===== src/rtl/edge_bit_packer.sv =====
// edge_bit_packer: 1 bit/pixel canny packer, SOF-framed bytes into a FWFT FIFO; define CHECKSUM_EN for an XOR trailer byte
module edge_bit_packer #(
  parameter int H_RES = 172,
  parameter int V_RES = 240,
  parameter logic [7:0] THRESH = 8'd128,
  parameter logic [7:0] SOF_BYTE = 8'hA5,
  parameter int FIFO_DEPTH = 16
) (
  input  logic       clk,
  input  logic       reset,
  input  logic       i_de,
  input  logic [7:0] i_data,
  output logic [7:0] o_data,
  output logic       o_valid,
  input  logic       i_ready,
  output logic       o_busy,
  output logic       o_frame_done,
  output logic       o_overflow
);
  localparam int N = H_RES * V_RES;
  localparam int PW = $clog2(N + 1);
  localparam int AW = $clog2(FIFO_DEPTH);
  localparam logic [AW:0] FULL_CNT = FIFO_DEPTH[AW:0];
`ifdef CHECKSUM_EN
  typedef enum logic [1:0] {IDLE, PAYLOAD, CKSUM, SOF_PEND} state_t;
  logic [7:0] xr;
`else
  typedef enum logic [0:0] {IDLE, PAYLOAD} state_t;
`endif
  state_t state, state_n;
  logic [PW-1:0] pix_cnt, pix_cnt_n;
  logic [2:0] bit_cnt, bit_cnt_n;
  logic [7:0] sh, sh_n, sh_in, push_data;
  logic px, last, push, sof, done_n;
  logic [7:0] mem [FIFO_DEPTH];
  logic [AW:0] wr, rd, rd_n, cnt_n;
  logic pop, full, wen, drop;
  assign o_busy = state != IDLE;
  always_comb begin
    px = i_data >= THRESH;
    sh_in = {sh[6:0], px};
    last = pix_cnt == PW'(N - 1);
    state_n = state;
    pix_cnt_n = pix_cnt;
    bit_cnt_n = bit_cnt;
    sh_n = sh;
    push = 1'b0;
    sof = 1'b0;
    done_n = 1'b0;
    push_data = sh_in << (3'd7 - bit_cnt);
    case (state)
      IDLE: if (i_de) begin
        push = 1'b1;
        sof = 1'b1;
        push_data = SOF_BYTE;
        sh_n = {7'b0, px};
        bit_cnt_n = 3'd1;
        pix_cnt_n = PW'(1);
        state_n = PAYLOAD;
      end
`ifdef CHECKSUM_EN
      CKSUM: begin
        push = 1'b1;
        push_data = xr;
        done_n = 1'b1;
        sh_n = {7'b0, px};
        bit_cnt_n = 3'd1;
        pix_cnt_n = PW'(1);
        state_n = i_de ? SOF_PEND : IDLE;
      end
      SOF_PEND: begin
        push = 1'b1;
        sof = 1'b1;
        push_data = SOF_BYTE;
        state_n = PAYLOAD;
        if (i_de) begin
          sh_n = sh_in;
          bit_cnt_n = bit_cnt + 3'd1;
          pix_cnt_n = pix_cnt + PW'(1);
        end
      end
`endif
      default: if (i_de) begin
        sh_n = sh_in;
        bit_cnt_n = last ? 3'd0 : bit_cnt + 3'd1;
        pix_cnt_n = last ? '0 : pix_cnt + PW'(1);
        push = bit_cnt == 3'd7 || last;
`ifdef CHECKSUM_EN
        state_n = last ? CKSUM : PAYLOAD;
`else
        state_n = last ? IDLE : PAYLOAD;
        done_n = last;
`endif
      end
    endcase
    pop = o_valid && i_ready;
    full = (wr - rd) == FULL_CNT;
    wen = push && (!full || pop);
    drop = push && !wen;
    rd_n = rd + {{AW{1'b0}}, pop};
    cnt_n = wr + {{AW{1'b0}}, wen} - rd_n;
  end
  always_ff @(posedge clk) begin
    if (reset) begin
      state <= IDLE;
      pix_cnt <= '0;
      bit_cnt <= '0;
      sh <= '0;
      o_frame_done <= 1'b0;
      o_overflow <= 1'b0;
`ifdef CHECKSUM_EN
      xr <= '0;
`endif
    end else begin
      state <= state_n;
      pix_cnt <= pix_cnt_n;
      bit_cnt <= bit_cnt_n;
      sh <= sh_n;
      o_frame_done <= done_n;
      o_overflow <= (sof ? 1'b0 : o_overflow) | drop;
`ifdef CHECKSUM_EN
      xr <= sof ? 8'd0 : (push && state == PAYLOAD) ? xr ^ push_data : xr;
`endif
    end
  end
  always_ff @(posedge clk) if (wen) mem[wr[AW-1:0]] <= push_data;
  always_ff @(posedge clk) begin
    if (reset) begin
      wr <= '0;
      rd <= '0;
      o_valid <= 1'b0;
      o_data <= '0;
    end else begin
      wr <= wr + {{AW{1'b0}}, wen};
      rd <= rd_n;
      o_valid <= |cnt_n;
      o_data <= (wen && wr[AW-1:0] == rd_n[AW-1:0]) ? push_data : mem[rd_n[AW-1:0]];
    end
  end
endmodule

===== config.mk =====
export PLATFORM = asap7
export DESIGN_NAME = edge_bit_packer
export DESIGN_NICKNAME = d
export VERILOG_FILES = /design/src/rtl/edge_bit_packer.sv
export SDC_FILE = /design/constraint.sdc
export NUM_CORES = 1
export LEC_CHECK = 0
export BUFFER_PORTS_ARGS = -buffer_cell BUFx2_ASAP7_75t_R
export CORE_MARGIN = 1
export CORE_UTILIZATION = 60
export CORNER = WC
export DETAILED_ROUTE_END_ITERATION = 6
export GPL_ROUTABILITY_DRIVEN = 0
export HOLD_SLACK_MARGIN = 8.0
export PLACE_DENSITY = 0.79
export SLEW_MARGIN = 20
export SYNTH_ARGS = -nofsm -noshare
export SYNTH_HDL_FRONTEND = slang
export SYNTH_SLANG_ARGS = --single-unit

===== constraint.sdc =====
# times in ps, capacitances in fF
create_clock -name clk -period 950 [get_ports clk]
set_clock_uncertainty 5 [all_clocks]
set_input_delay 0 -clock clk [delete_from_list [all_inputs] [get_ports clk]]
set_output_delay 0 -clock clk [all_outputs]
set_load 3 [all_outputs]

==> results of run 1 <==
routing by layer:
layer  track usage (%)  vias up  wire length (µm)
M1                   -     3354                 -
M2                25.0     4831               935
M3                20.5      486              1160
M4                2.63       26               238
M5                2.11        0                37
M6                   0        0                 0
M7                   0        -                 0
Yosys cell counts:
cell type  count
NAND2x1      144
BUFx6f        14
AND3x1        16
OR3x1         52
OR5x1          7
AO21x1        62
NOR2x1        37
OA31x2         3
XNOR2x2       15
NAND3x1        1
OAI21x1       18
DFFHQNx1     176
BUFx3         17
AO32x1         2
XNOR2x1        2
NOR3x1         1
AO221x1        2
AOI21x1       10
INVx1         47
INVx3          1
OAI22x1        6
NOR2x2         1
BUFx12f        1
OR2x2         12
INVx4          1
OA211x2       42
AOI211x1      37
AND2x2        23
BUFx2         65
OA21x2       154
AND4x1         4
OR4x1         18
XOR2x2         7
AND5x1         1
flip-flops by register name (all words and copies together) (netlist names):
register	cells
rd	5
o_busy	1
bit_cnt	3
o_data	8
mem	128
sh	7
o_frame_done	1
o_valid	1
o_overflow	1
pix_cnt	16
wr	5
critical path, stage by stage (launching register included):
cell and delay [ps]:
DFFHQNx1 106, OA21x2 93, NOR2x2 134, XNOR2x2 86
OR5x1 125, INVx3 51, OR3x1 34, OA211x2 39
stage by stage:
stage / power [µW] / std cells / hold slack (ps)
after detailed placement: 310 / 1035 / 37.0
after global routing: 461 / 1083 / 17.3
final: 450 / 1083 / 15.4
after CTS: 450 / 1081 / 8.23
after floorplan: 305 / 999 / 30.1
after global placement: 309 / 1035 / 35.6
where the power goes:
part           switching, µW  total, µW  leakage (µW)  internal, µW
combinational           42.2       92.8          1.09          49.5
clock                   66.4        145         0.103          78.4
sequential              12.0        212         0.548           200
how the worst max path moves through the flow:
stage / end / slack (ps) / cells past startpoint
after floorplan: o_data[2] / 368 / 11
after global placement: o_data[6] / 262 / 7
after detailed placement: o_data[4] / 256 / 7
after CTS: o_data[4] / 254 / 7
after global routing: o_data[3] / 225 / 7
final: o_data[4] / 240 / 7
cells by family (layout without fill, tap and decap cells):
logic type / after synthesis / in the layout / synth area share, %
flops: 176 / 176 / 38.8
compound gates: 336 / 336 / 28.6
simple gates: 317 / 317 / 21.5
buf+inv: 146 / 122 / 8.12
xor+xnor: 24 / 24 / 2.93
area by class of cell:
class / instances / area share (%)
Multi-Input combinational cell: 677 / 51.9
Clock inverter: 9 / 0.625
Clock buffer: 23 / 3.23
Inverter: 49 / 1.64
Timing Repair Buffer: 41 / 2.35
Sequential cell: 176 / 37.9
Tap cell: 108 / 2.33
==> flow_summary.ini, run 1 <==
[sta]
worst_slack_ps = 240
fmax_mhz = 1410
relSlewSlack_pct = 22.1
finalMaxSlewViolations = 0
hold_viol = 0
setup_viol_count_final = 0
min_period_ps = 710
tightest_slew_ps = 249
fin_crit_sh_pct = 74.7
finalSetupTns_ps = 0
rsz0062_at_grt = no

[worst_setup_path]
worstSetupStartpoint = o_valid
worst-setup-path-type = reg -> reg
r2r.worst_path.cells = 7
r2r_end = o_data[4]
rr_startpoint = o_valid
cp.required_ps = 1046
ff2ff_setup_slack_ps = 240
cp-end-kind = flip-flop
cp-start-kind = flip-flop
cp_data_arrival_time_ps = 805
worstPathMaxFanout = 30

[grt]
grt_pass1_vias = 7767
grt_first_pass_wirelength_um = 3820
grt_max_degree = 48
grt-ovfl-total = 0
track_usage_pct = 10.3

[final_layout]
multi_input_area_um2 = 70.2
final_cell_mix = DFFHQNx1, OA21x2, NAND2x1, AO21x1, OR3x1
drive_above_1_share_pct = 34.1
utilization_pct = 62.7
final_area_um2 = 135
regArea_um2 = 51.3
n_antenna_cell = 0
mostFrequentLayoutCell = DFFHQNx1
syn_to_final_growth_pct = 2.28
n_fill_cell = 1137
nets = 974

[synth]
synth_top_area_share_pct = 38.8
avgSynthCellArea_um2 = 0.132
yosys_warnings = 1
synthTopCellsByArea = DFFHQNx1, OA21x2, NAND2x1, AOI211x1, AO21x1
yosysTopAreaCell = DFFHQNx1
syn_inst = 999
synth_fp_nets = 1011
synth_seq_cells = 176
ys_seq_area_share_pct = 38.8
syn_area_um2 = 132
post_synth_num_cell_types = 34

[drt]
wl_per_cell_um = 2.19
ant_nets = 0
initialDrtViolationCount = 232
drc = 0
wirelength_um = 2380
vias = 8697
via_per_inst = 8.03
drt_first_pass_iters = 4

[power]
p_leak_uw = 1.74
ir_worst_vdd_mv = 1.30
powerDensity_nw_per_um2 = 3320

[floorplan]
dieWidth_um = 16.8
io_pins = 24
num_rows = 54
die-area_um2 = 284
coreArea_um2 = 216
initial_core_util_pct = 61.3
die_y_um = 16.8

[clocking]
cts_num_sinks = 176
clockRootBuffer = BUFx4
cts_buffer_depth = 2
h-tree-depth = 4
cts.repair.resized = 0
cts_tree = built
cts_hold_buf = 14
postCtsSetupBuffers = 0
clk_latency_ps = 131
clk_pin_slew_ps = 27
numCtsBuffers = 17

[hold_path]
min_from = reset
hold_depth = 7
whs_endpoint = pix_cnt[7]
hold_path.class = in -> reg

[outcome]
status = completed

[place]
hpwl_um = 1490
io_buffer_count = 16
post_dp_cell_area_um2 = 129
dp_slack_ps = 256

[run]
max-cap-violations = 0
Power figures use the tool's default switching activity.
==> run 2: changes to the inputs <==
CORE_UTILIZATION = 57   (was 60)
clock period = 570 ps   (was 950 ps; I/O delays follow)
==> run 2 against run 1 <==
Effect of this change: the flow now finishes with violations (setup timing); cell area is 5.0% higher; sequential power is 66% higher; register-to-register slack worse by 240 ps; worst hold slack worse by 3.1 ps; critical path depth is 2 higher; maximum frequency is 24% higher; combinational power is 76% higher.
==> flow_summary.ini, run 2 (same netlist as run 1, synthesis figures left out) <==
[outcome]
status = finished with violations
violations = setup timing

[sta]
finalSetupTns_ps = -3.28
setup_viol_count_final = 2
worst_slack_ps = -2.08
fmax_mhz = 1750
rsz0062_at_grt = yes
hold_viol = 0
relSlewSlack_pct = 33.4
timing.hold.ws_ps = 12.3
tightest_slew_ps = 213
fin_crit_sh_pct = 100
finalMaxSlewViolations = 0
min_period_ps = 572

[run]
max-cap-violations = 0

[worst_setup_path]
worst-setup-path-type = reg -> reg
cpPeakStageDelay_ps = 103
cp-end-kind = flip-flop
crit_path_top_delay_cell = DFFHQNx1
cp_data_arrival_time_ps = 685
crit_chain = BUFx3 > OA21x2 > BUFx6f > OA21x2 > AOI211x1 > OR3x1 > OA211x2 > OR3x1 > OA211x2
worstPathMaxFanout = 51
cp.required_ps = 683
cp-start-kind = flip-flop

[floorplan]
dieWidth_um = 17.2
die-area_um2 = 297
io_pins = 24
num_rows = 56
coreArea_um2 = 229
initial_core_util_pct = 57.7
die_y_um = 17.2

[grt]
grt_max_degree = 52
grt-ovfl-total = 0
grt_first_pass_wirelength_um = 3900
grt_pass1_vias = 7955
track_usage_pct = 9.96

[clocking]
cts_num_sinks = 176
clockRootBuffer = BUFx4
clk_pin_slew_ps = 28
h-tree-depth = 4
cts_tree = built
clk_latency_ps = 129
numCtsBuffers = 17
cts_buffer_depth = 2

[final_layout]
regArea_um2 = 51.3
drive_above_1_share_pct = 37.8
n_antenna_cell = 0
nets = 1028
syn_to_final_growth_pct = 7.41
utilization_pct = 61.9
mostFrequentLayoutCell = DFFHQNx1
multi_input_area_um2 = 70.3
final_cell_mix = DFFHQNx1, OA21x2, NAND2x1, BUFx2, AO21x1
n_fill_cell = 1138
largest_reg_flops = 128

[drt]
initialDrtViolationCount = 211
vias = 8804
via_per_inst = 7.72
drc = 0
wl_per_cell_um = 2.12
wirelength_um = 2420
drt_first_pass_iters = 4
ant_nets = 0

[power]
finalPower_uw = 779
p_leak_uw = 1.89
ir_worst_vdd_mv = 2.53
powerDensity_nw_per_um2 = 5490

[place]
io_buffer_count = 16
hpwl_um = 1590
dp_slack_ps = 3.48

[hold_path]
hold_path.class = in -> reg
==> run 2: final timing paths <==
| kind | from | endpoint | slack [ps] | depth (start not counted) |
|---|---|---|---|---|
| hold / removal | reset | pix_cnt[13] | 12 | 7 |
| setup / recovery | o_valid | o_data[6] | -2 | 9 |
| setup reg to reg | o_valid | o_data[6] | -2 | 9 |
| hold reg to reg | mem[15][2] | mem[15][2] | 92 | 2 |
==> run 2: worst max-delay path: cells and delay by family (launching register included) <==
kind	cells	cell delay [ps]
AO/OA/AOI/OAI	5	229
flip-flops	1	103
buffers and inverters	2	91
AND/OR/NAND/NOR	2	91
==> run 2: power by group <==
| part | internal (µW) | total [µW] | switching (µW) |
|---|---|---|---|
| sequential | 333 | 352 | 18.7 |
| combinational | 88.4 | 163 | 73.1 |
| clock | 144 | 265 | 121 |
| total | 565 | 779 | 212 |
==> run 2: area by class of cell <==
type                            count  share of cell area [%]
Inverter                           49                    1.57
Tap cell                          112                    2.30
Clock buffer                       21                    3.21
Multi-Input combinational cell    677                    49.5
Timing Repair Buffer               95                    5.98
Clock inverter                     11                    1.33
Sequential cell                   176                    36.1
==> run 2: per-layer routing <==
metal  global-route usage [%]  up-vias  wire (µm)
M7                          0        -          0
M1                          -     3463          -
M2                       24.6     4892       1000
M3                       19.7      423       1190
M4                       2.60       26        208
M5                       1.62        0         26
M6                          0        0          0
==> run 2: timing repair <==
action,4_1_cts,5_1_grt
pin swaps,0,3
gates resized for setup,2,11
endpoints found under the hold margin,31,0
setup endpoints to repair,7,70
setup buffers,1,4
hold buffers,14,0
==> run 2: stage by stage <==
step	std cells	area [µm²]
after floorplan	999	133
after global placement	1090	134
after detailed placement	1090	134
after CTS	1137	141
after global routing	1141	142
final	1141	142
==> run 3: changes to the inputs <==
CTS_CLUSTER_DIAMETER = 8   (was not set)
PLACE_DENSITY = 0.81   (was 0.79)
SKIP_LAST_GASP = 1   (was not set)
==> run 3 against run 2 <==
Effect of this change: the flow now finishes without violations; non-clock buffer count fell by 1; die area did not move; combinational power barely moved; cell count barely moved; worst setup slack improved by 2.2 ps; maximum frequency rose by 0.39%; global-route usage fell by 0.15 points; critical path depth rose by 1; cell area rose by 0.85%; sequential cell count did not move; clock power barely moved; critical endpoint is now o_valid.
==> flow_summary.ini, run 3 (same netlist as run 1, synthesis figures left out) <==
[outcome]
status = completed

[drt]
vias = 8783
wirelength_um = 2410
via_per_inst = 7.70
wl_per_cell_um = 2.11
initialDrtViolationCount = 193
ant_nets = 0
drt_first_pass_iters = 5
drc = 0

[sta]
hold_viol = 0
tightest_slew_ps = 220
relSlewSlack_pct = 31.3
setup_viol_count_final = 0
fmax_mhz = 1750
finalMaxSlewViolations = 0
fin_crit_sh_pct = 100
rsz0062_at_grt = yes
min_period_ps = 570

[clocking]
h-tree-depth = 4
cts_tree = built
numCtsBuffers = 17
clk_pin_slew_ps = 30
cts_num_sinks = 176
clockRootBuffer = BUFx4
clk_latency_ps = 130
cts_buffer_depth = 2

[floorplan]
coreArea_um2 = 229
io_pins = 24
dieWidth_um = 17.2
num_rows = 56
die_y_um = 17.2
initial_core_util_pct = 57.7
die-area_um2 = 297

[final_layout]
largest_reg_flops = 128
nets = 1027
n_fill_cell = 1074
final_cell_mix = DFFHQNx1, OA21x2, NAND2x1, BUFx2, AO21x1
final_area_um2 = 143
drive_above_1_share_pct = 38.0
syn_to_final_growth_pct = 8.32
n_antenna_cell = 0
utilization_pct = 62.4
mostFrequentLayoutCell = DFFHQNx1
fin_cells = 1140

[worst_setup_path]
cp-end-kind = flip-flop
worst-setup-path-type = reg -> reg
worstPathMaxFanout = 7
cp-start-kind = flip-flop
crit_family = simple AND/OR/NAND/NOR gates
worst-path-buf-inv = 2
r2r.worst_path.cells = 10
cp.required_ps = 669
ff2ff_setup_slack_ps = 0.2
rr_startpoint = pix_cnt[5]
r2r_end = o_valid
crit_path_top_delay_cell = DFFHQNx1
cp_data_arrival_time_ps = 669
cpPeakStageDelay_ps = 82
crit_chain = OR4x1 > OR5x1 > NOR3x1 > OAI21x1 > BUFx2 > BUFx2 > XNOR2x2 > OA21x2 > OA21x2 > OA31x2

[grt]
grt_pass1_vias = 7851
grt_max_degree = 52
grt-ovfl-total = 0
track_usage_pct = 9.81
grt_first_pass_wirelength_um = 3850

[run]
max-cap-violations = 0

[hold_path]
min_from = reset
whs_endpoint = pix_cnt[7]
hold_depth = 7
hold_path.class = in -> reg

[place]
post_dp_cell_area_um2 = 133
io_buffer_count = 16
dp_cells = 1083
hpwl_um = 1560

[power]
powerDensity_nw_per_um2 = 5430
ir_worst_vdd_mv = 2.52
p_leak_uw = 1.90
-- run 3: worst max-delay path by stage --
stage | slack, ps | cells after the start | endpoint | from
6_report | 0.2 | 10 | o_valid | pix_cnt[5]
3_5_place_dp | -0.07 | 9 | mem[5][1] | pix_cnt[5]
5_1_grt | -13 | 10 | o_valid | pix_cnt[0]
2_1_floorplan | -7 | 11 | o_data[2] | o_valid
3_3_place_gp | 8 | 9 | mem[6][1] | pix_cnt[5]
4_1_cts | -1 | 8 | mem[7][3] | pix_cnt[5]
-- run 3: worst register-to-register path, delay by kind of cell (launching register included) --
family                    cells  stage delay, ps
DFF                           1              82
buffers and inverters         2              76
xor gates and xnor gates      1              43
and+or+nand+nor               3             188
AOI/OAI and AO/OA             4             149
-- run 3: metal layers --
layer  GRT usage (%)  routed length (µm)  vias to the layer above
M1                 -                   -                     3461
M3              19.6                1210                      452
M4              2.27                 219                       31
M2              24.3                 957                     4839
M6                 0                   0                        0
M5              1.56                  23                        0
M7                 0                   0                        -
-- run 3: power by group --
group          total (µW)  internal [µW]  switching (µW)
logic                 161           86.9            73.1
registers             351            332            18.0
clock network         265            139             126
total                 777            558             217
-- run 3: final cells by class --
class / instances / area [µm²] / area share, %
Clock buffer: 19 / 4.24 / 2.96
Sequential cell: 176 / 51.3 / 35.8
Tap cell: 112 / 3.27 / 2.28
Inverter: 49 / 2.23 / 1.56
Timing Repair Buffer: 94 / 8.44 / 5.89
Multi-Input combinational cell: 677 / 70.6 / 49.3
Clock inverter: 13 / 3.13 / 2.19
-- run 3: through the flow --
| step | setup TNS [ps] | hold WS [ps] | total power (µW) | worst slack, ps |
|---|---|---|---|---|
| floorplan | -38.3 | 30.1 | 507 | -6.61 |
| global placement | 0 | 35.5 | 517 | 8.40 |
| detailed placement | -0.120 | 36.4 | 519 | -0.0714 |
| CTS | -1.42 | 12.5 | 776 | -1.42 |
| global route | -391 | 10.1 | 796 | -12.6 |
| finish | 0 | 11.4 | 777 | 0.162 |
-- run 3: what timing repair did --
action / CTS / global route
hold endpoints to repair: 21 / 0
endpoints found under the setup margin: 52 / 104
setup buffers: 0 / 9
gates resized for setup: 3 / 12
hold buffers: 16 / 0
pin swaps: 1 / 10
